[src/rtl/bcd_pkg.sv]
// Shared types and helpers for the sequential binary-to-BCD converter.
package bcd_pkg;

  localparam int unsigned BCD_DIGIT_W = 4;

  typedef enum logic {
    IDLE    = 1'b0,
    CONVERT = 1'b1
  } state_e;

  // Largest value representable in the given number of decimal digits (10^digits - 1).
  function automatic longint unsigned bcd_max_value(input int unsigned digits);
    longint unsigned v;
    v = 1;
    for (int unsigned i = 0; i < digits; i++) begin
      v = v * 10;
    end
    return v - 1;
  endfunction

endpackage

[src/rtl/bcd_digit_adjust.sv]
// Double-dabble digit correction: a digit of 5 or more gets +3 before the next
// left shift, so that doubling it carries correctly into the next decimal digit.
module bcd_digit_adjust
  import bcd_pkg::*;
(
  input  logic [BCD_DIGIT_W-1:0] digit_i,
  output logic [BCD_DIGIT_W-1:0] digit_o
);

  always_comb begin
    if (digit_i >= BCD_DIGIT_W'(5)) begin
      digit_o = digit_i + BCD_DIGIT_W'(3);
    end else begin
      digit_o = digit_i;
    end
  end

endmodule

[src/rtl/binary_to_bcd.sv]
// Sequential binary-to-BCD converter (shift-add-3), one input bit per clock,
// with a start/done handshake; the result is held until the next conversion.
module binary_to_bcd
  import bcd_pkg::*;
#(
  parameter int unsigned WIDTH  = 8,
  parameter int unsigned DIGITS = 2
) (
  input  logic                          clk,
  input  logic                          rst_n,
  input  logic                          start,
  input  logic [WIDTH-1:0]              bin,
  output logic [BCD_DIGIT_W*DIGITS-1:0] bcd,
  output logic                          busy,
  output logic                          done,
  output logic                          overflow
);

  localparam int unsigned     BCD_W   = BCD_DIGIT_W * DIGITS;
  localparam int unsigned     CNT_W   = $clog2(WIDTH + 1);
  localparam longint unsigned BCD_MAX = bcd_max_value(DIGITS);

  state_e           state_q, state_d;
  logic [WIDTH-1:0] shift_q, shift_d;
  logic [BCD_W-1:0] acc_q, acc_d;
  logic [CNT_W-1:0] cnt_q, cnt_d;
  logic             ovf_pend_q, ovf_pend_d;
  logic [BCD_W-1:0] bcd_q, bcd_d;
  logic             ovf_q, ovf_d;
  logic             done_q, done_d;

  logic [BCD_W-1:0] acc_adj;
  logic [BCD_W-1:0] acc_shifted;

  for (genvar g = 0; g < DIGITS; g++) begin : g_adjust
    bcd_digit_adjust u_adjust (
      .digit_i (acc_q[g*BCD_DIGIT_W +: BCD_DIGIT_W]),
      .digit_o (acc_adj[g*BCD_DIGIT_W +: BCD_DIGIT_W])
    );
  end

  // The bit leaving the top digit is dropped; lower digits never depend on it,
  // which is what yields bin mod 10^DIGITS on overflow.
  assign acc_shifted = {acc_adj[BCD_W-2:0], shift_q[WIDTH-1]};

  always_comb begin
    // NOTE: every variable gets a default before the case so no path leaves one unassigned (no latches).
    state_d    = state_q;
    shift_d    = shift_q;
    acc_d      = acc_q;
    cnt_d      = cnt_q;
    ovf_pend_d = ovf_pend_q;
    bcd_d      = bcd_q;
    ovf_d      = ovf_q;
    done_d     = 1'b0;

    case (state_q)
      IDLE: begin
        if (start) begin
          shift_d    = bin;
          acc_d      = '0;
          ovf_pend_d = (64'(bin) > BCD_MAX);
          cnt_d      = CNT_W'(WIDTH);
          state_d    = CONVERT;
        end
      end
      CONVERT: begin
        acc_d   = acc_shifted;
        shift_d = shift_q << 1;
        cnt_d   = cnt_q - CNT_W'(1);
        if (cnt_q == CNT_W'(1)) begin
          bcd_d   = acc_shifted;
          ovf_d   = ovf_pend_q;
          done_d  = 1'b1;
          state_d = IDLE;
        end
      end
      default: state_d = IDLE;
    endcase
  end

  // NOTE: state registers use non-blocking assignments so every flop samples pre-edge values.
  always_ff @(posedge clk or negedge rst_n) begin
    if (!rst_n) begin
      state_q    <= IDLE;
      shift_q    <= '0;
      acc_q      <= '0;
      cnt_q      <= '0;
      ovf_pend_q <= 1'b0;
      bcd_q      <= '0;
      ovf_q      <= 1'b0;
      done_q     <= 1'b0;
    end else begin
      state_q    <= state_d;
      shift_q    <= shift_d;
      acc_q      <= acc_d;
      cnt_q      <= cnt_d;
      ovf_pend_q <= ovf_pend_d;
      bcd_q      <= bcd_d;
      ovf_q      <= ovf_d;
      done_q     <= done_d;
    end
  end

  assign bcd      = bcd_q;
  assign overflow = ovf_q;
  assign done     = done_q;
  assign busy     = (state_q == CONVERT);

endmodule

[config.mk]
export PLATFORM = asap7
export DESIGN_NAME = binary_to_bcd
export DESIGN_NICKNAME = d
export VERILOG_FILES = /design/src/rtl/bcd_pkg.sv /design/src/rtl/bcd_digit_adjust.sv /design/src/rtl/binary_to_bcd.sv
export SDC_FILE = /design/constraint.sdc
export NUM_CORES = 1
export LEC_CHECK = 0
export ABC_AREA = 1
export CAP_MARGIN = 15
export CELL_PAD_IN_SITES_DETAIL_PLACEMENT = 0
export CELL_PAD_IN_SITES_GLOBAL_PLACEMENT = 2
export CORE_MARGIN = 0.75
export CORE_UTILIZATION = 38
export CORNER = BC
export DETAILED_ROUTE_END_ITERATION = 8
export DONT_BUFFER_PORTS = 1
export PLACE_DENSITY_LB_ADDON = 0.1
export SYNTH_ARGS = -nofsm -noshare
export SYNTH_HDL_FRONTEND = slang
export SYNTH_SLANG_ARGS = --single-unit
[constraint.sdc]
# times in ps, capacitances in fF
create_clock -name clk -period 135 [get_ports clk]
set_input_delay 27 -clock clk [delete_from_list [all_inputs] [get_ports clk]]
set_output_delay 27 -clock clk [all_outputs]
set_load 2 [all_outputs]
[asap7_excerpts/config.mk]
# Excerpt of asap7/config.mk
# The design's config.mk overrides what is set with ?=.
export DONT_USE_CELLS          = *x1p*_ASAP7* *xp*_ASAP7*
export DONT_USE_CELLS          += SDF* ICG*
export PLACE_DENSITY ?= 0.60
export MIN_ROUTING_LAYER       ?= M2
export MIN_CLK_ROUTING_LAYER   ?= M4
export MAX_ROUTING_LAYER       ?= M7
[asap7_excerpts/tech.lef]
# Excerpt of asap7/lef/asap7_tech_1x_201209.lef
LAYER M2
  TYPE ROUTING ;
  DIRECTION HORIZONTAL ;
  WIDTH 0.018 ;
  PITCH 0.045 0.036 ;
END M2
LAYER M3
  TYPE ROUTING ;
  DIRECTION VERTICAL ;
  PITCH 0.036 ;
  WIDTH 0.018 ;
END M3
LAYER M4
  TYPE ROUTING ;
  DIRECTION HORIZONTAL ;
  PITCH 0.048 ;
  WIDTH 0.024 ;
END M4
LAYER M5
  TYPE ROUTING ;
  DIRECTION VERTICAL ;
  PITCH 0.048 ;
  WIDTH 0.024 ;
END M5
LAYER M6
  TYPE ROUTING ;
  DIRECTION HORIZONTAL ;
  PITCH 0.064 ;
  WIDTH 0.032 ;
END M6
LAYER M7
  TYPE ROUTING ;
  DIRECTION VERTICAL ;
  PITCH 0.064 ;
  WIDTH 0.032 ;
  TYPE ROUTING ;
  DIRECTION VERTICAL ;
END M7
# Excerpt of asap7/lef/asap7sc7p5t_28_R_1x_220121a.lef
SITE asap7sc7p5t
  CLASS CORE ;
  SIZE 0.054 BY 0.270 ;
END asap7sc7p5t
[asap7_excerpts/setRC.tcl]
# Excerpt of asap7/setRC.tcl
# kohm/um and fF/um, for estimates until the routed wires are extracted.
set_layer_rc -layer M2 -resistance 4.62311E-02 -capacitance 1.84542E-01
set_layer_rc -layer M3 -resistance 3.63251E-02 -capacitance 1.53955E-01
set_layer_rc -layer M4 -resistance 2.03083E-02 -capacitance 1.89434E-01
set_layer_rc -layer M5 -resistance 1.93005E-02 -capacitance 1.71593E-01
set_layer_rc -layer M6 -resistance 1.18619E-02 -capacitance 1.76146E-01
set_layer_rc -layer M7 -resistance 1.25311E-02 -capacitance 1.47030E-01
set_wire_rc -signal -resistance 3.23151E-02 -capacitance 1.73323E-01
set_wire_rc -clock -resistance 5.13971E-02 -capacitance 1.44549E-01
[asap7_excerpts/cells.lib]
/* Parts of the Liberty data used for synthesis and timing (excerpt, values as in the source).
   Cells: for some kinds of gate, the type with the most total area after synthesis of run 1. Some
   cells of the worst setup path after layout of run 1 are included. Delay tables are given for some
   arcs of that path, cut to the rows and columns near its slews and loads. Where several tables fit
   an arc's edges, the slowest sets its delay; tables that set no delay on this path are left out.
   The other tables are samples, cut to their first index points. All files have the units and
   conditions of the first. Other cells, attributes and tables are omitted. */
/* asap7/lib/NLDM/asap7sc7p5t_AO_RVT_FF_nldm_211120.lib.gz */
library (asap7sc7p5t_AO_RVT_FF_nldm_211120) {
  delay_model : table_lookup;
  capacitive_load_unit (1,ff);
  leakage_power_unit : "1pW";
  time_unit : "1ps";
  voltage_unit : "1V";
  input_threshold_pct_fall : 50;
  input_threshold_pct_rise : 50;
  nom_temperature : 0;
  nom_voltage : 0.77;
  output_threshold_pct_fall : 50;
  output_threshold_pct_rise : 50;
  slew_lower_threshold_pct_fall : 10;
  slew_lower_threshold_pct_rise : 10;
  slew_upper_threshold_pct_fall : 90;
  slew_upper_threshold_pct_rise : 90;
  operating_conditions (PVT_0P77V_0C) {
    process : 1;
    temperature : 0;
    voltage : 0.77;
  }
  lu_table_template (delay_template_7x7_x1) {
    variable_1 : input_net_transition;
    variable_2 : total_output_net_capacitance;
  }
  cell (AO221x1_ASAP7_75t_R) {
    area : 0.1458;
    pin (Y) {
      direction : output;
      function : "(A1 * A2) + (B1 * B2) + (C)";
      timing () {
        related_pin : "A2";
        timing_sense : positive_unate;
        timing_type : combinational;
        when : "(A1 * !B1 * !B2 * !C)";
        cell_rise (delay_template_7x7_x1) {
          index_1 ("5, 10");
          index_2 ("0.72, 1.44");
          values ( \
            "19.7361, 22.3034", \
            "20.6938, 23.2567" \
          );
        }
      }
    }
    pin (A1) {
      direction : input;
      capacitance : 0.524398;
    }
    pin (A2) {
      direction : input;
      capacitance : 0.490212;
    }
    pin (B1) {
      direction : input;
      capacitance : 0.570435;
    }
    pin (B2) {
      direction : input;
      capacitance : 0.537586;
    }
    pin (C) {
      direction : input;
      capacitance : 0.534412;
    }
  }
  cell (AOI21x1_ASAP7_75t_R) {
    area : 0.11664;
    leakage_power () {
      value : 80.7926;
    }
    pin (Y) {
      direction : output;
      function : "(!A1 * !B) + (!A2 * !B)";
    }
    pin (A1) {
      direction : input;
      capacitance : 1.23979;
    }
    pin (A2) {
      direction : input;
      capacitance : 1.08977;
    }
    pin (B) {
      direction : input;
      capacitance : 1.24162;
    }
  }
}
/* asap7/lib/NLDM/asap7sc7p5t_INVBUF_RVT_FF_nldm_220122.lib.gz */
library (asap7sc7p5t_INVBUF_RVT_FF_nldm_211120) {
  lu_table_template (delay_template_7x7_x1) {
    variable_1 : input_net_transition;
    variable_2 : total_output_net_capacitance;
  }
  cell (BUFx3_ASAP7_75t_R) {
    area : 0.08748;
    pin (Y) {
      direction : output;
      function : "A";
      timing () {
        related_pin : "A";
        timing_sense : positive_unate;
        timing_type : combinational;
        cell_rise (delay_template_7x7_x1) {
          index_1 ("10, 20");
          index_2 ("1.44, 2.88");
          values ( \
            "13.1278, 14.7776", \
            "15.8255, 17.495" \
          );
        }
      }
    }
    pin (A) {
      direction : input;
      capacitance : 0.693513;
    }
  }
  cell (BUFx6f_ASAP7_75t_R) {
    area : 0.1458;
    pin (Y) {
      direction : output;
      function : "A";
      timing () {
        related_pin : "A";
        timing_sense : positive_unate;
        timing_type : combinational;
        cell_rise (delay_template_7x7_x1) {
          index_1 ("5, 10, 20, 40");
          index_2 ("2.88, 5.76, 11.52");
          values ( \
            "11.1796, 12.8783, 15.8158", \
            "12.7552, 14.4453, 17.3573", \
            "15.2904, 17.0001, 19.9247", \
            "18.7636, 20.5212, 23.5191" \
          );
        }
      }
    }
    pin (A) {
      direction : input;
      capacitance : 1.33316;
    }
  }
  cell (INVx1_ASAP7_75t_R) {
    area : 0.04374;
    leakage_power () {
      value : 32.6162;
    }
    pin (Y) {
      direction : output;
      function : "!A";
    }
    pin (A) {
      direction : input;
      capacitance : 0.683716;
    }
  }
}
/* asap7/lib/NLDM/asap7sc7p5t_OA_RVT_FF_nldm_211120.lib.gz */
library (asap7sc7p5t_OA_RVT_FF_nldm_211120) {
  cell (OAI21x1_ASAP7_75t_R) {
    area : 0.11664;
    leakage_power () {
      value : 91.5746;
    }
    pin (Y) {
      direction : output;
      function : "(!A1 * !A2) + (!B)";
    }
    pin (A1) {
      direction : input;
      capacitance : 1.23921;
    }
    pin (A2) {
      direction : input;
      capacitance : 1.07892;
    }
    pin (B) {
      direction : input;
      capacitance : 1.37889;
    }
  }
}
/* asap7/lib/NLDM/asap7sc7p5t_SIMPLE_RVT_FF_nldm_211120.lib.gz */
library (asap7sc7p5t_SIMPLE_RVT_FF_nldm_250407) {
  lu_table_template (delay_template_7x7) {
    variable_1 : input_net_transition;
    variable_2 : total_output_net_capacitance;
  }
  cell (AND2x4_ASAP7_75t_R) {
    area : 0.1458;
    pin (Y) {
      direction : output;
      function : "(A * B)";
      timing () {
        related_pin : "A";
        timing_sense : positive_unate;
        timing_type : combinational;
        cell_rise (delay_template_7x7) {
          index_1 ("5, 10");
          index_2 ("5.76, 11.52");
          values ( \
            "16.6576, 20.9702", \
            "17.6328, 21.9474" \
          );
        }
      }
    }
    pin (A) {
      direction : input;
      capacitance : 1.12829;
    }
    pin (B) {
      direction : input;
      capacitance : 1.0873;
    }
  }
  cell (NOR2x1_ASAP7_75t_R) {
    area : 0.08748;
    cell_leakage_power : 45.8729;
    leakage_power () {
      value : 45.8729;
    }
    pin (Y) {
      direction : output;
      function : "(!A * !B)";
    }
    pin (A) {
      direction : input;
      capacitance : 1.08944;
    }
    pin (B) {
      direction : input;
      capacitance : 1.10419;
    }
  }
}
/* asap7/lib/NLDM/asap7sc7p5t_SEQ_RVT_FF_nldm_220123.lib */
library (asap7sc7p5t_SEQ_RVT_FF_nldm_220123) {
  lu_table_template (delay_template_7x7) {
    variable_1 : input_net_transition;
    variable_2 : total_output_net_capacitance;
  }
  power_lut_template (passive_power_template_7x1) {
    variable_1 : input_transition_time;
  }
  cell (DFFASRHQNx1_ASAP7_75t_R) {
    area : 0.37908;
    leakage_power () {
      value : 190.671;
    }
    pin (QN) {
      direction : output;
      function : "IQN";
      timing () {
        related_pin : "CLK";
        timing_sense : non_unate;
        timing_type : rising_edge;
        cell_rise (delay_template_7x7) {
          index_1 ("20, 40, 80");
          index_2 ("1.44, 2.88, 5.76");
          values ( \
            "44.7092, 50.5411, 60.2201", \
            "48.6359, 54.4694, 64.1477", \
            "53.786, 59.6159, 69.2883" \
          );
        }
      }
    }
    pin (CLK) {
      direction : input;
      capacitance : 0.503152;
      internal_power () {
        when : "(!D * !RESETN * !SETN * !QN)";
        rise_power (passive_power_template_7x1) {
          index_1 ("5, 10, 20");
          values ( \
            "0.3345, 0.32966, 0.324972" \
          );
        }
      }
    }
    pin (D) {
      direction : input;
      capacitance : 0.623429;
    }
    pin (RESETN) {
      direction : input;
      capacitance : 0.802909;
    }
    pin (SETN) {
      direction : input;
      capacitance : 1.16446;
    }
    ff (IQN,IQNN) {
      clear : "!SETN";
      clocked_on : "CLK";
      next_state : "!D";
      preset : "!RESETN";
    }
  }
}
* Yosys cells after proc, flatten, opt, wreduce, memory -nomap -nowiden
Cells that the tools add are included.
W data, S select, Z words.
** Word-level totals
- Logic and storage cells :: 32
- RAM bits :: 0
- Memory bits (read-only) :: 0
- Bits in registers :: 32
- Memories :: 0
- Output and inout port bits :: 11
- Latch bits :: 0
- Bits of input ports :: 11
** Operators by class
- $mul :: 0
- Bitwise operators :: 1
- $lt $le $gt $ge :: 3
- Shift-type cells :: 0
- Equality and inequality tests :: 2
- Reduce and logical (&&, ||, !) cells :: 2
- Divide/modulo/power cells :: 0
- $add $sub $neg :: 3
- Multiplexer cells :: 13
** Operators by type and width (count)
- $pmux W8 S2 :: 2
- $mux W8 :: 2
- $ge A4 B3 Y1 const B :: 2
- $gt A8 B7 Y1 const B :: 1
- $mux W4 :: 2
- $pmux W4 S2 :: 1
- $add A4 B2 Y4 const B :: 1
- $eq A4 B1 Y1 const B :: 1
- $mux W1 :: 4
- $reduce_and A2 Y1 :: 2
- $sub A4 B1 Y4 const B :: 1
- $add A3 B2 Y3 const B :: 1
- $mux W3 :: 1
- $ne A2 B2 Y1 const B :: 1
- $pmux W1 S2 :: 1
- $not A1 Y1 :: 1

* Logic depth before layout (Yosys ltp)
Gate-level depths: netlist of run 1.
- Depth after elaboration :: 3
- Depth in mapped cells :: 6
- Depth with buffers taken out :: 5

* Cells and area by module
A second synthesis of run 1 with hierarchy kept.
** Second synthesis, totals
- Cells, all modules :: 189
- Area total of the unflattened synthesis :: 27.687 µm²
** Modules (own cells, without submodules)
- binary_to_bcd :: sequential area each 12.131 µm², cells an instance 157, area an instance 24.159 µm², times used 1
- bcd_digit_adjust :: sequential area each 0.000 µm², cells an instance 16, area an instance 1.764 µm², times used 2

* Worst setup path before layout of run 1
No wires, ideal clock.
- Kind :: register to register
- Start :: reg cnt_q[2]
- End :: reg bcd_q[0], in the netlist bcd[0]
- Required time :: 119.7 ps
- Slack :: -16.2 ps
- Path buffers :: 1
- Cell stages (with the launch flop) :: 5
- Period minus slack after synthesis :: 151.2 ps
- Library setup time :: 15.3 ps
- Arrival time :: 135.9 ps
- Cells stage by stage :: DFFASRHQNx1 -> NAND3x1 -> NOR2x2 -> BUFx12f -> OAI21x1
** On the way
- Word-level cells in the longest chain between the ends :: 2
** Ends and longest elaborated chain
- start, declared :: line binary_to_bcd.sv:26 : logic [CNT_W-1:0] cnt_q, cnt_d;
- start signal, assigned :: line binary_to_bcd.sv:97 : cnt_q <= cnt_d;
- $eq A4 B1 Y1 :: line binary_to_bcd.sv:71 : if (cnt_q == CNT_W'(1)) begin
- $reduce_and A2 Y1 (no line)
- end signal, assigned :: line binary_to_bcd.sv:90 : bcd_q <= '0;
- end signal, assigned :: line binary_to_bcd.sv:99 : bcd_q <= bcd_d;
- end, declared :: line binary_to_bcd.sv:28 : logic [BCD_W-1:0] bcd_q, bcd_d;
No other way between the ends.
A chain may end at the register's enable or synchronous reset.

* Worst setup path after layout of run 1
- Start :: reg state_q, in the netlist busy
- End :: reg shift_q[5]
** On the way
- Word-level cells in the longest chain between the ends :: 2
** Ends and longest elaborated chain
- start, declared :: line binary_to_bcd.sv:23 : state_e state_q, state_d;
- start signal, assigned :: line binary_to_bcd.sv:94 : state_q <= state_d;
- $not A1 Y1 (no line)
- $pmux W8 S2 / $ne A2 B2 Y1 (equally long branches)
- end signal, assigned :: line binary_to_bcd.sv:95 : shift_q <= shift_d;
- end, declared :: line binary_to_bcd.sv:24 : logic [WIDTH-1:0] shift_q, shift_d;
Parallel ways exist; a longest one is shown, timed or not.

* Use of the excerpt's cells after synthesis of run 1
** Cells by type
- DFFASRHQNx1 :: count 32, area 12.131 µm²
- OAI21x1 :: count 17, area 1.983 µm²
- NOR2x1 :: count 19, area 1.662 µm²
- AOI21x1 :: count 13, area 1.516 µm²
- INVx1 :: count 34, area 1.487 µm²
- AO221x1 :: count 5, area 0.729 µm²
- BUFx6f :: count 1, area 0.146 µm²
- BUFx3 :: count 1, area 0.087 µm²
- types not in the excerpt (18) :: count 43, area 4.680 µm²
- all cells :: count 165, area 24.422 µm²

* Worst setup path after layout of run 1, arc by arc
Extracted parasitics: loads include the wires, and delays are computed at the effective capacitance, not at the whole load.
** Launch
- Kind :: register to register
- Clock arrival at the launching flip-flop :: 37.8 ps
** Arc by arc
- DFFASRHQNx1 :: pins CLK to QN, transitions rise to rise, wire delay to the input 0.0 ps, slew at the input 23.4 ps, fanout 2, output load 2.10 fF, arc delay 48.0 ps
- BUFx6f :: pins A to Y, transitions rise to rise, wire delay to the input 0.1 ps, slew at the input 22.7 ps, fanout 2, output load 6.05 fF, arc delay 17.4 ps
- BUFx3 :: pins A to Y, transitions rise to rise, wire delay to the input 0.3 ps, slew at the input 10.1 ps, fanout 1, output load 1.47 fF, arc delay 13.1 ps
- BUFx6f :: pins A to Y, transitions rise to rise, wire delay to the input 0.1 ps, slew at the input 6.4 ps, fanout 3, output load 4.81 fF, arc delay 12.5 ps
- AND2x4 :: pins A to Y, transitions rise to rise, wire delay to the input 0.6 ps, slew at the input 8.7 ps, fanout 7, output load 11.45 fF, arc delay 21.2 ps
- BUFx6f :: pins A to Y, transitions rise to rise, wire delay to the input 0.6 ps, slew at the input 21.8 ps, fanout 4, output load 2.46 fF, arc delay 15.3 ps
- AO221x1 :: pins A2 to Y, transitions rise to rise, wire delay to the input 0.2 ps, slew at the input 6.3 ps, fanout 1, output load 0.82 fF, arc delay 20.3 ps
** End of the path
- Arrival time :: 187.6 ps
- Required time :: 159.5 ps
- Slack :: -28.0 ps

==> impl_metrics.toml, run 1 <==
[pwr]
p_per_area_nw_per_um2 = 64300
p_total_mw = 2.12
peakVddDrop_uv = 8690
p_leak_nw = 17.0

[floorplan]
die_h_um = 9.52
ioPinCount = 22
start_util = 0.390
design.core.area_um2 = 62.6
num_rows = 29
dieArea_um2 = 90.6
die_x_um = 9.52

[global_route]
grt_pass1_wl_um = 727
grt_use_total = 0.0650
grt_overflow = 0
grt_pass1_vias = 1623
grt_max_degree = 33

[critical_path]
cp_slowest_cell = "DFFASRHQNx1"
arrival_ps = 188
path_cells = "BUFx6f -> BUFx3 -> BUFx6f -> AND2x4 -> BUFx6f -> AO221x1"
cp.required_ps = 160
cp-startpoint = "busy"
slowest_delay_ps = 48
cp_max_fo = 7
crit_buf_inv = 4
crit_type = "reg -> reg"
cp-end-kind = "flip-flop"
timing.rr.start = "busy"
crit_top_cell = "BUFx6f"
critPathTopFamily = "buffers and inverters"
startpoint_type = "flip-flop"

[final_layout]
num-nets-final = 248
area_delta_synth_final_pct = 35.2
drive_gt1_frac = 0.325
n_antenna_cell = 0

[status]
violations = "negative setup slack"
status = "finished with violations"

[synth]
synth_warnings = 1
synth_seq_cells = 32
syn-instance-count = 165
synth-async-reset-ratio = 1.00
yosysSeqAreaShare = 0.497
synth_cell_types = 26
syn_area_um2 = 24.4
ys.flop_type = "DFFASRHQNx1"
avgSynthCellArea_um2 = 0.148

[timing]
max_freq_mhz = 6130
post-route-min-period_ps = 163
skew_ps = 4.05
drv_slew = 0
relSlewSlack = 0.665
hold_viol_final = 0
grt_setup_unrepaired = "true"
setup_ws_ps = -28.0
setup_violations = 33
fin_crit_sh = 1.21
worst_slew_pin_slew_ps = 107

[placement]
gp_congestion = 0.540
dp_hpwl_um = 310
port_buffers = 0
pre_cts_ws_ps = -10.0

[clock_network]
clk_path_buf_depth = 2
clock-root-buffer = "BUFx2"
htreeDepth = 2
cts_buffers = 5
cts_tree = "done"
clk_latency_ps = 38
clk_pin_slew_ps = 23
clock_sinks = 32

[route]
vias_per_cell = 5.36
m3_length_um = 231
first_pass_iters = 4
routed_wl_um = 425
via_count = 1582
drc_errors = 0
drt-wirelength-per-cell_um = 1.44
drt_iter0_markers = 13
wirelength_m2_um = 147
route.m4.wl_um = 37
final_antenna_net_count = 0

[job]
cap_violations = 0

[min_path]
hp-start = "start"
hold_path.class = "in -> reg"
cell families after synthesis:
| kind of cell | share of synthesized area |
|---|---|
| xor+xnor | 0.0197 |
| flops | 0.497 |
| simple gates | 0.161 |
| other cells | 0.00179 |
| buf+inv | 0.0961 |
| compound gates | 0.224 |
cells in the mapped netlist, types with 2 or more instances:
| master | number | area, um^2 |
|---|---|---|
| AOI21x1 | 13 | 1.52 |
| AO221x1 | 5 | 0.729 |
| OAI21x1 | 17 | 1.98 |
| AO22x1 | 2 | 0.262 |
| DFFASRHQNx1 | 32 | 12.1 |
| INVx1 | 34 | 1.49 |
| NOR2x1 | 19 | 1.66 |
| NAND2x1 | 16 | 1.40 |
| AO21x1 | 6 | 0.525 |
| BUFx2 | 3 | 0.219 |
| XOR2x2 | 3 | 0.481 |
routing by layer:
layer  up-vias  GRT usage  share of wire
M4          13     0.0299          0.087
M5           0     0.0188          0.021
M1         627          -              -
M6           0          0              0
M7           -          0              0
M2         880      0.126           0.35
M3          62      0.142           0.54
sequential cells by signal (all words and copies together) (netlist names):
name	count
done	1
shift_q	8
ovf_pend_q	1
overflow	1
acc_q	8
cnt_q	4
busy	1
bcd	8
layout by cell type (no fill, tap or decap):
master / Yosys / final
AND2x4: 0 / 1
AND3x4: 0 / 1
AO21x1: 6 / 6
AO221x1: 5 / 5
AO22x1: 2 / 1
AO22x2: 0 / 1
AOI21x1: 13 / 13
BUFx12: 0 / 1
BUFx12f: 1 / 1
BUFx2: 3 / 15
BUFx3: 1 / 15
BUFx6f: 1 / 15
DFFASRHQNx1: 32 / 32
INVx1: 34 / 31
INVx2: 0 / 3
INVx8: 1 / 1
NAND2x1: 16 / 9
NAND2x2: 1 / 8
NAND3x1: 1 / 1
NOR2x1: 19 / 10
NOR2x2: 1 / 10
NOR3x1: 1 / 1
OA21x2: 1 / 1
OA31x2: 1 / 1
OAI21x1: 17 / 17
OAI22x1: 1 / 1
OR3x1: 1 / 1
TIEHIx1: 1 / 32
XOR2x2: 3 / 3
final timing paths:
path	end	slack [ps]	cells past startpoint
worst max-delay path	shift_q[5]	-28	6
worst min-delay path	acc_q[4]	3	3
worst max register to register	shift_q[5]	-28	6
worst min register to register	shift_q[6]	38	1
max in group asynchronous	shift_q[3]	108	1
min in group asynchronous	bcd[7]	4	1
report_power, final:
| group | switching [mW] | leakage, nW | internal [mW] |
|---|---|---|---|
| registers | 0.119 | 3.65 | 0.582 |
| logic | 0.655 | 12.8 | 0.539 |
| clock network | 0.119 | 0.489 | 0.109 |
timing repair:
action,in CTS,in global routing
endpoints found under the setup margin,32,33
hold buffers,9,0
setup buffers,6,1
gates resized for setup,32,2
pin swaps,4,4
gates cloned,1,0
hold endpoints to repair,40,0
per-stage QoR:
step           hold WS [ps]  cell area [um^2]   util  std cells  TNS [ps]
6_report               3.04              33.0  0.527        295      -694
2_1_floorplan          10.1              26.0      -        196      -130
3_3_place_gp           10.7              29.3  0.469        271      -113
5_1_grt                1.08              33.0  0.527        295      -829
3_5_place_dp           10.9              29.3  0.469        271      -149
4_1_cts                1.64              32.8  0.525        294      -634
layout make-up:
class | count | area (um^2)
multi-input cells | 91 | 11.0
clock buffers | 7 | 0.671
inverters | 35 | 1.68
repair buffers | 40 | 4.42
tie cells | 32 | 1.40
flip-flops and latches | 32 | 12.1
fillers | 335 | 29.6
well taps | 58 | 1.69
worst reg2reg max path: cells and delay by family, from the launching register on:
family	cells	stage delay, ps
flip-flops	1	48
AND/OR/NAND/NOR	1	22
AO/OA/AOI/OAI	1	21
buffers and inverters	4	59
No activity file was read; power rests on OpenSTA's default activity.
==> run 2, diff against run 1 <==
--- a/config.mk
+++ b/config.mk
@@ -14,6 +14,7 @@
 export CORNER = BC
 export DETAILED_ROUTE_END_ITERATION = 8
 export DONT_BUFFER_PORTS = 1
+export MAX_ROUTING_LAYER = M5
 export PLACE_DENSITY_LB_ADDON = 0.1
 export SYNTH_ARGS = -nofsm -noshare
 export SYNTH_HDL_FRONTEND = slang
==> run 2 against run 1 <==
  * Worst hold slack lost 0.65 ps
  * Flip-flop and latch count is the same
  * Core utilization grew 0.77 points
  * Cell area grew 1.5%
  * Power grew 1.1%
  * Clock-buffer cell count grew 1
  * Clock skew shrank 1.2 ps
  * First-iteration DRC count grew 120%
  * Combinational power grew 3%
  * Wire length grew 1.6%
  * Non-clock buffer count grew 3
  * The flow still finishes with violations (negative setup slack)
  * Largest power group unchanged
  * Critical path type is now reg -> out
  * Sequential power is essentially flat
==> impl_metrics.toml, run 2 (synthesized netlist as in run 1, its figures left out) <==
[status]
status = "finished with violations"
violations = "negative setup slack"

[placement]
dp_hpwl_um = 308
gp_congestion = 0.571
port_buffers = 0
dpl_cell_area_um2 = 29.3

[critical_path]
timing.rr.start = "busy"
cp-startpoint = "busy"
cp-end-kind = "output pin"
startpoint_type = "flip-flop"
cp.required_ps = 108
cp_max_fo = 4
arrival_ps = 134
crit_type = "reg -> out"

[min_path]
hp-start = "bin[6]"
hold_path.class = "in -> reg"

[timing]
fin_crit_sh = 1.19
relSlewSlack = 0.678
post-route-min-period_ps = 161
setup_ws_ps = -26.3
hold_viol_final = 0
setup_violations = 33
grt_setup_unrepaired = "true"
max_freq_mhz = 6200
worst_slew_pin_slew_ps = 103
drv_slew = 0
skew_ps = 2.82

[clock_network]
clk_latency_ps = 37
cts_tree = "done"
clk_path_buf_depth = 2
clock-root-buffer = "BUFx2"
clk_pin_slew_ps = 23
cts_buffers = 5
clock_sinks = 32
htreeDepth = 2

[floorplan]
die_h_um = 9.52
dieArea_um2 = 90.6
num_rows = 29
ioPinCount = 22
die_x_um = 9.52
start_util = 0.390
design.core.area_um2 = 62.6

[global_route]
grt_pass1_vias = 1645
grt_use_total = 0.0845
grt_max_degree = 33
grt_overflow = 0
grt_pass1_wl_um = 722

[pwr]
p_total_mw = 2.15
p_per_area_nw_per_um2 = 64100
peakVddDrop_uv = 11700
p_leak_nw = 17.4

[final_layout]
n_antenna_cell = 0
drive_gt1_frac = 0.344
design_area_um2 = 33.5
num-nets-final = 251
final_cell_mix = "DFFASRHQNx1, TIEHIx1, INVx1"
area_delta_synth_final_pct = 37.1

[route]
drt_iter0_markers = 28
drt-wirelength-per-cell_um = 1.44
via_count = 1626
final_antenna_net_count = 0
wirelength_m2_um = 155
vias_per_cell = 5.44
routed_wl_um = 432
m3_length_um = 233
first_pass_iters = 3
drc_errors = 0
route.m4.wl_um = 33

[job]
cap_violations = 0
-- run 2: path summary, 6_finish.rpt --
check / endpoint / slack [ps] / cells past startpoint
worst max-delay path: busy / -26 / 4
worst min-delay path: shift_q[6] / 2 / 3
worst max register to register: shift_q[5] / -25 / 6
worst min register to register: bcd[0] / 38 / 1
max in group asynchronous: shift_q[0] / 109 / 1
min in group asynchronous: shift_q[4] / 7 / 1
-- run 2: final cells by class --
type / count / area [um^2]
well taps: 58 / 1.69
tie cells: 32 / 1.40
clock buffers: 8 / 0.685
inverters: 35 / 1.68
flip-flops and latches: 32 / 12.1
fillers: 341 / 29.1
repair buffers: 43 / 4.77
multi-input cells: 91 / 11.1
-- run 2: through the flow --
step                setup slack (ps)  utilization  TNS, ps  instances  hold WS [ps]
floorplan                      -14.1            -     -130        196          10.1
global placement               -8.13        0.469     -115        271          10.8
detailed placement             -10.0        0.469     -155        271          10.8
CTS                            -27.1        0.522     -538        293         0.212
global route                   -32.3        0.535     -820        299         0.417
finish                         -26.3        0.535     -667        299          2.39
-- run 2: per-layer routing --
metal	global-route usage	share of wire	up-vias
M1	-	-	634
M2	0.129	0.36	921
M3	0.140	0.54	62
M4	0.0294	0.076	9
M5	0.0163	0.021	0
M6	-	0	0
M7	-	0	-
-- run 2: report_power, final --
part,switching [mW],internal [mW],total [mW]
clock,0.119,0.102,0.220
combinational,0.667,0.560,1.23
sequential,0.118,0.582,0.699
-- run 2: worst max-delay path, stage by stage (launching register included) --
cell,delay (ps)
DFFASRHQNx1,48
BUFx6f,19
INVx8,5
BUFx6f,11
BUFx6f,12
-- run 2: repair_timing --
item	4_1_cts	5_1_grt
pin swaps	4	6
gates resized for setup	31	7
setup endpoints to repair	31	32
hold endpoints to repair	40	2
hold buffers	8	2
setup buffers	5	5
gates cloned	1	0
==> run 3, diff against run 2 <==
==> constraint.sdc (replaced) <==
# times in ps, capacitances in fF
create_clock -name clk -period 135 [get_ports clk]
set_input_delay 27 -clock clk [delete_from_list [all_inputs] [get_ports clk]]
set_output_delay 27 -clock clk [all_outputs]
set_load 10 [all_outputs]
==> run 3 against run 2 <==
  * The run still ends with negative setup slack unresolved
  * Worst setup slack got worse by 1.6 ps
  * Sequential power increased by 1%
  * Clock power increased by 39%
  * Register-to-register slack got worse by 2 ps
  * Wire length decreased by 0.46%
  * Die area unchanged
  * Clock skew increased by 0.30 ps
  * Cell area increased by 5.4%
  * Combinational power increased by 30%
  * Non-clock buffer count increased by 19
  * Critical path depth unchanged
  * Largest cell class unchanged
==> impl_metrics.toml, run 3 (synthesized netlist as in run 1, its figures left out) <==
[status]
status = "finished with violations"
violations = "negative setup slack"

[floorplan]
num_rows = 29
dieArea_um2 = 90.6
die_h_um = 9.52
start_util = 0.390
die_x_um = 9.52
design.core.area_um2 = 62.6
ioPinCount = 22

[timing]
setup_violations = 40
grt_setup_unrepaired = "true"
fin_crit_sh = 1.21
drv_slew = 0
setup_ws_ps = -27.8
post-route-min-period_ps = 163
max_freq_mhz = 6140
hold_viol_final = 0
skew_ps = 3.12
worst_slew_pin_slew_ps = 103
worst_hold_slack_ps = 1.75
relSlewSlack = 0.678

[critical_path]
cp.required_ps = 108
arrival_ps = 136
cp-end-kind = "output pin"
slowest_delay_ps = 48
cp-startpoint = "busy"
critPathTopFamily = "buffers and inverters"
worstSetupEndpoint = "busy"
r2r-end = "bcd[4]"
regToRegSetupSlack_ps = -27
path_cells = "BUFx6f -> INVx8 -> BUFx6f -> BUFx12f"
timing.rr.start = "busy"
cp_num_cells = 4
crit_type = "reg -> out"
cp_max_fo = 2
crit_buf_inv = 4
crit_top_cell = "BUFx6f"
startpoint_type = "flip-flop"
cp_slowest_cell = "DFFASRHQNx1"
reg2regPathDepth = 8

[global_route]
grt_pass1_vias = 1717
grt_use_total = 0.0861
grt_max_degree = 33
grt_pass1_wl_um = 739
grt_overflow = 0

[placement]
port_buffers = 0
gp_congestion = 0.583
dp.cells = 281
dp_hpwl_um = 321

[final_layout]
utilization = 0.564
seq_area_um2 = 12.1
num-nets-final = 270
fin_cells = 318
n_fill_cell = 333
area_delta_synth_final_pct = 44.5
multiInputGateArea_um2 = 10.7
n_antenna_cell = 0
final_cell_mix = "BUFx3, DFFASRHQNx1, TIEHIx1"
final_common_cell = "BUFx3"
drive_gt1_frac = 0.392

[clock_network]
cts_buffers = 5
cts_tree = "done"
clock-root-buffer = "BUFx2"
htreeDepth = 2
clk_path_buf_depth = 2
clk_pin_slew_ps = 25
clock_sinks = 32
clk_latency_ps = 38

[route]
via_count = 1679
drt-wirelength-per-cell_um = 1.35
vias_per_cell = 5.28
drt_iter0_markers = 17
first_pass_iters = 4
final_antenna_net_count = 0
routed_wl_um = 430
drc_errors = 0

[pwr]
p_total_mw = 2.61
peakVddDrop_uv = 12500
p_per_area_nw_per_um2 = 74100
p_leak_nw = 18.8

[job]
cap_violations = 0

[min_path]
hold_path.class = "in -> async"
run 3: cell type report:
cell class / instances / share of cell area
Sequential cell: 32 / 0.344
Tap cell: 58 / 0.0479
Timing Repair Buffer: 62 / 0.185
Clock buffer: 8 / 0.0285
Inverter: 35 / 0.0517
Tie cell: 32 / 0.0397
Multi-Input combinational cell: 91 / 0.304
run 3: through the flow:
stage	setup TNS, ps	instance area [um^2]	worst slack (ps)
CTS	-618	34.1	-29.3
finish	-687	35.3	-27.8
global placement	-79.1	29.9	-7.84
global route	-915	35.3	-34.8
floorplan	-243	25.8	-17.9
detailed placement	-122	29.9	-10.7
run 3: how the worst min path moves through the flow:
stage               startpoint          to
global route            bin[3]  shift_q[3]
detailed placement       rst_n    acc_q[5]
floorplan                rst_n    acc_q[0]
finish                   rst_n    acc_q[5]
global placement         rst_n    acc_q[5]
CTS                     bin[7]  shift_q[7]
run 3: metal layers:
metal  up-vias  routed length, um  global-route usage
M7           -                  0                   -
M6           0                  0                   -
M5           0                 11              0.0183
M4          12                 31              0.0271
M3          64                230               0.145
M2         931                157               0.131
M1         672                  -                   -
run 3: report_power, final:
group	internal [mW]	switching [mW]
sequential	0.581	0.126
clock	0.182	0.124
combinational	0.735	0.865
run 3: repair_timing:
action | in CTS | in global routing
endpoints found under the hold margin | 38 | 2
hold buffers | 8 | 1
endpoints found under the setup margin | 35 | 43
resized for setup | 45 | 7
pin swaps | 1 | 2
setup buffers | 12 | 8
run 3: worst register-to-register path: cells and delay by family, from the launching register on:
| family | cells | stage delay, ps |
|---|---|---|
| buffers and inverters | 4 | 59 |
| flip-flops | 1 | 48 |
| AND/OR/NAND/NOR | 3 | 33 |
| AO/OA/AOI/OAI | 1 | 9 |
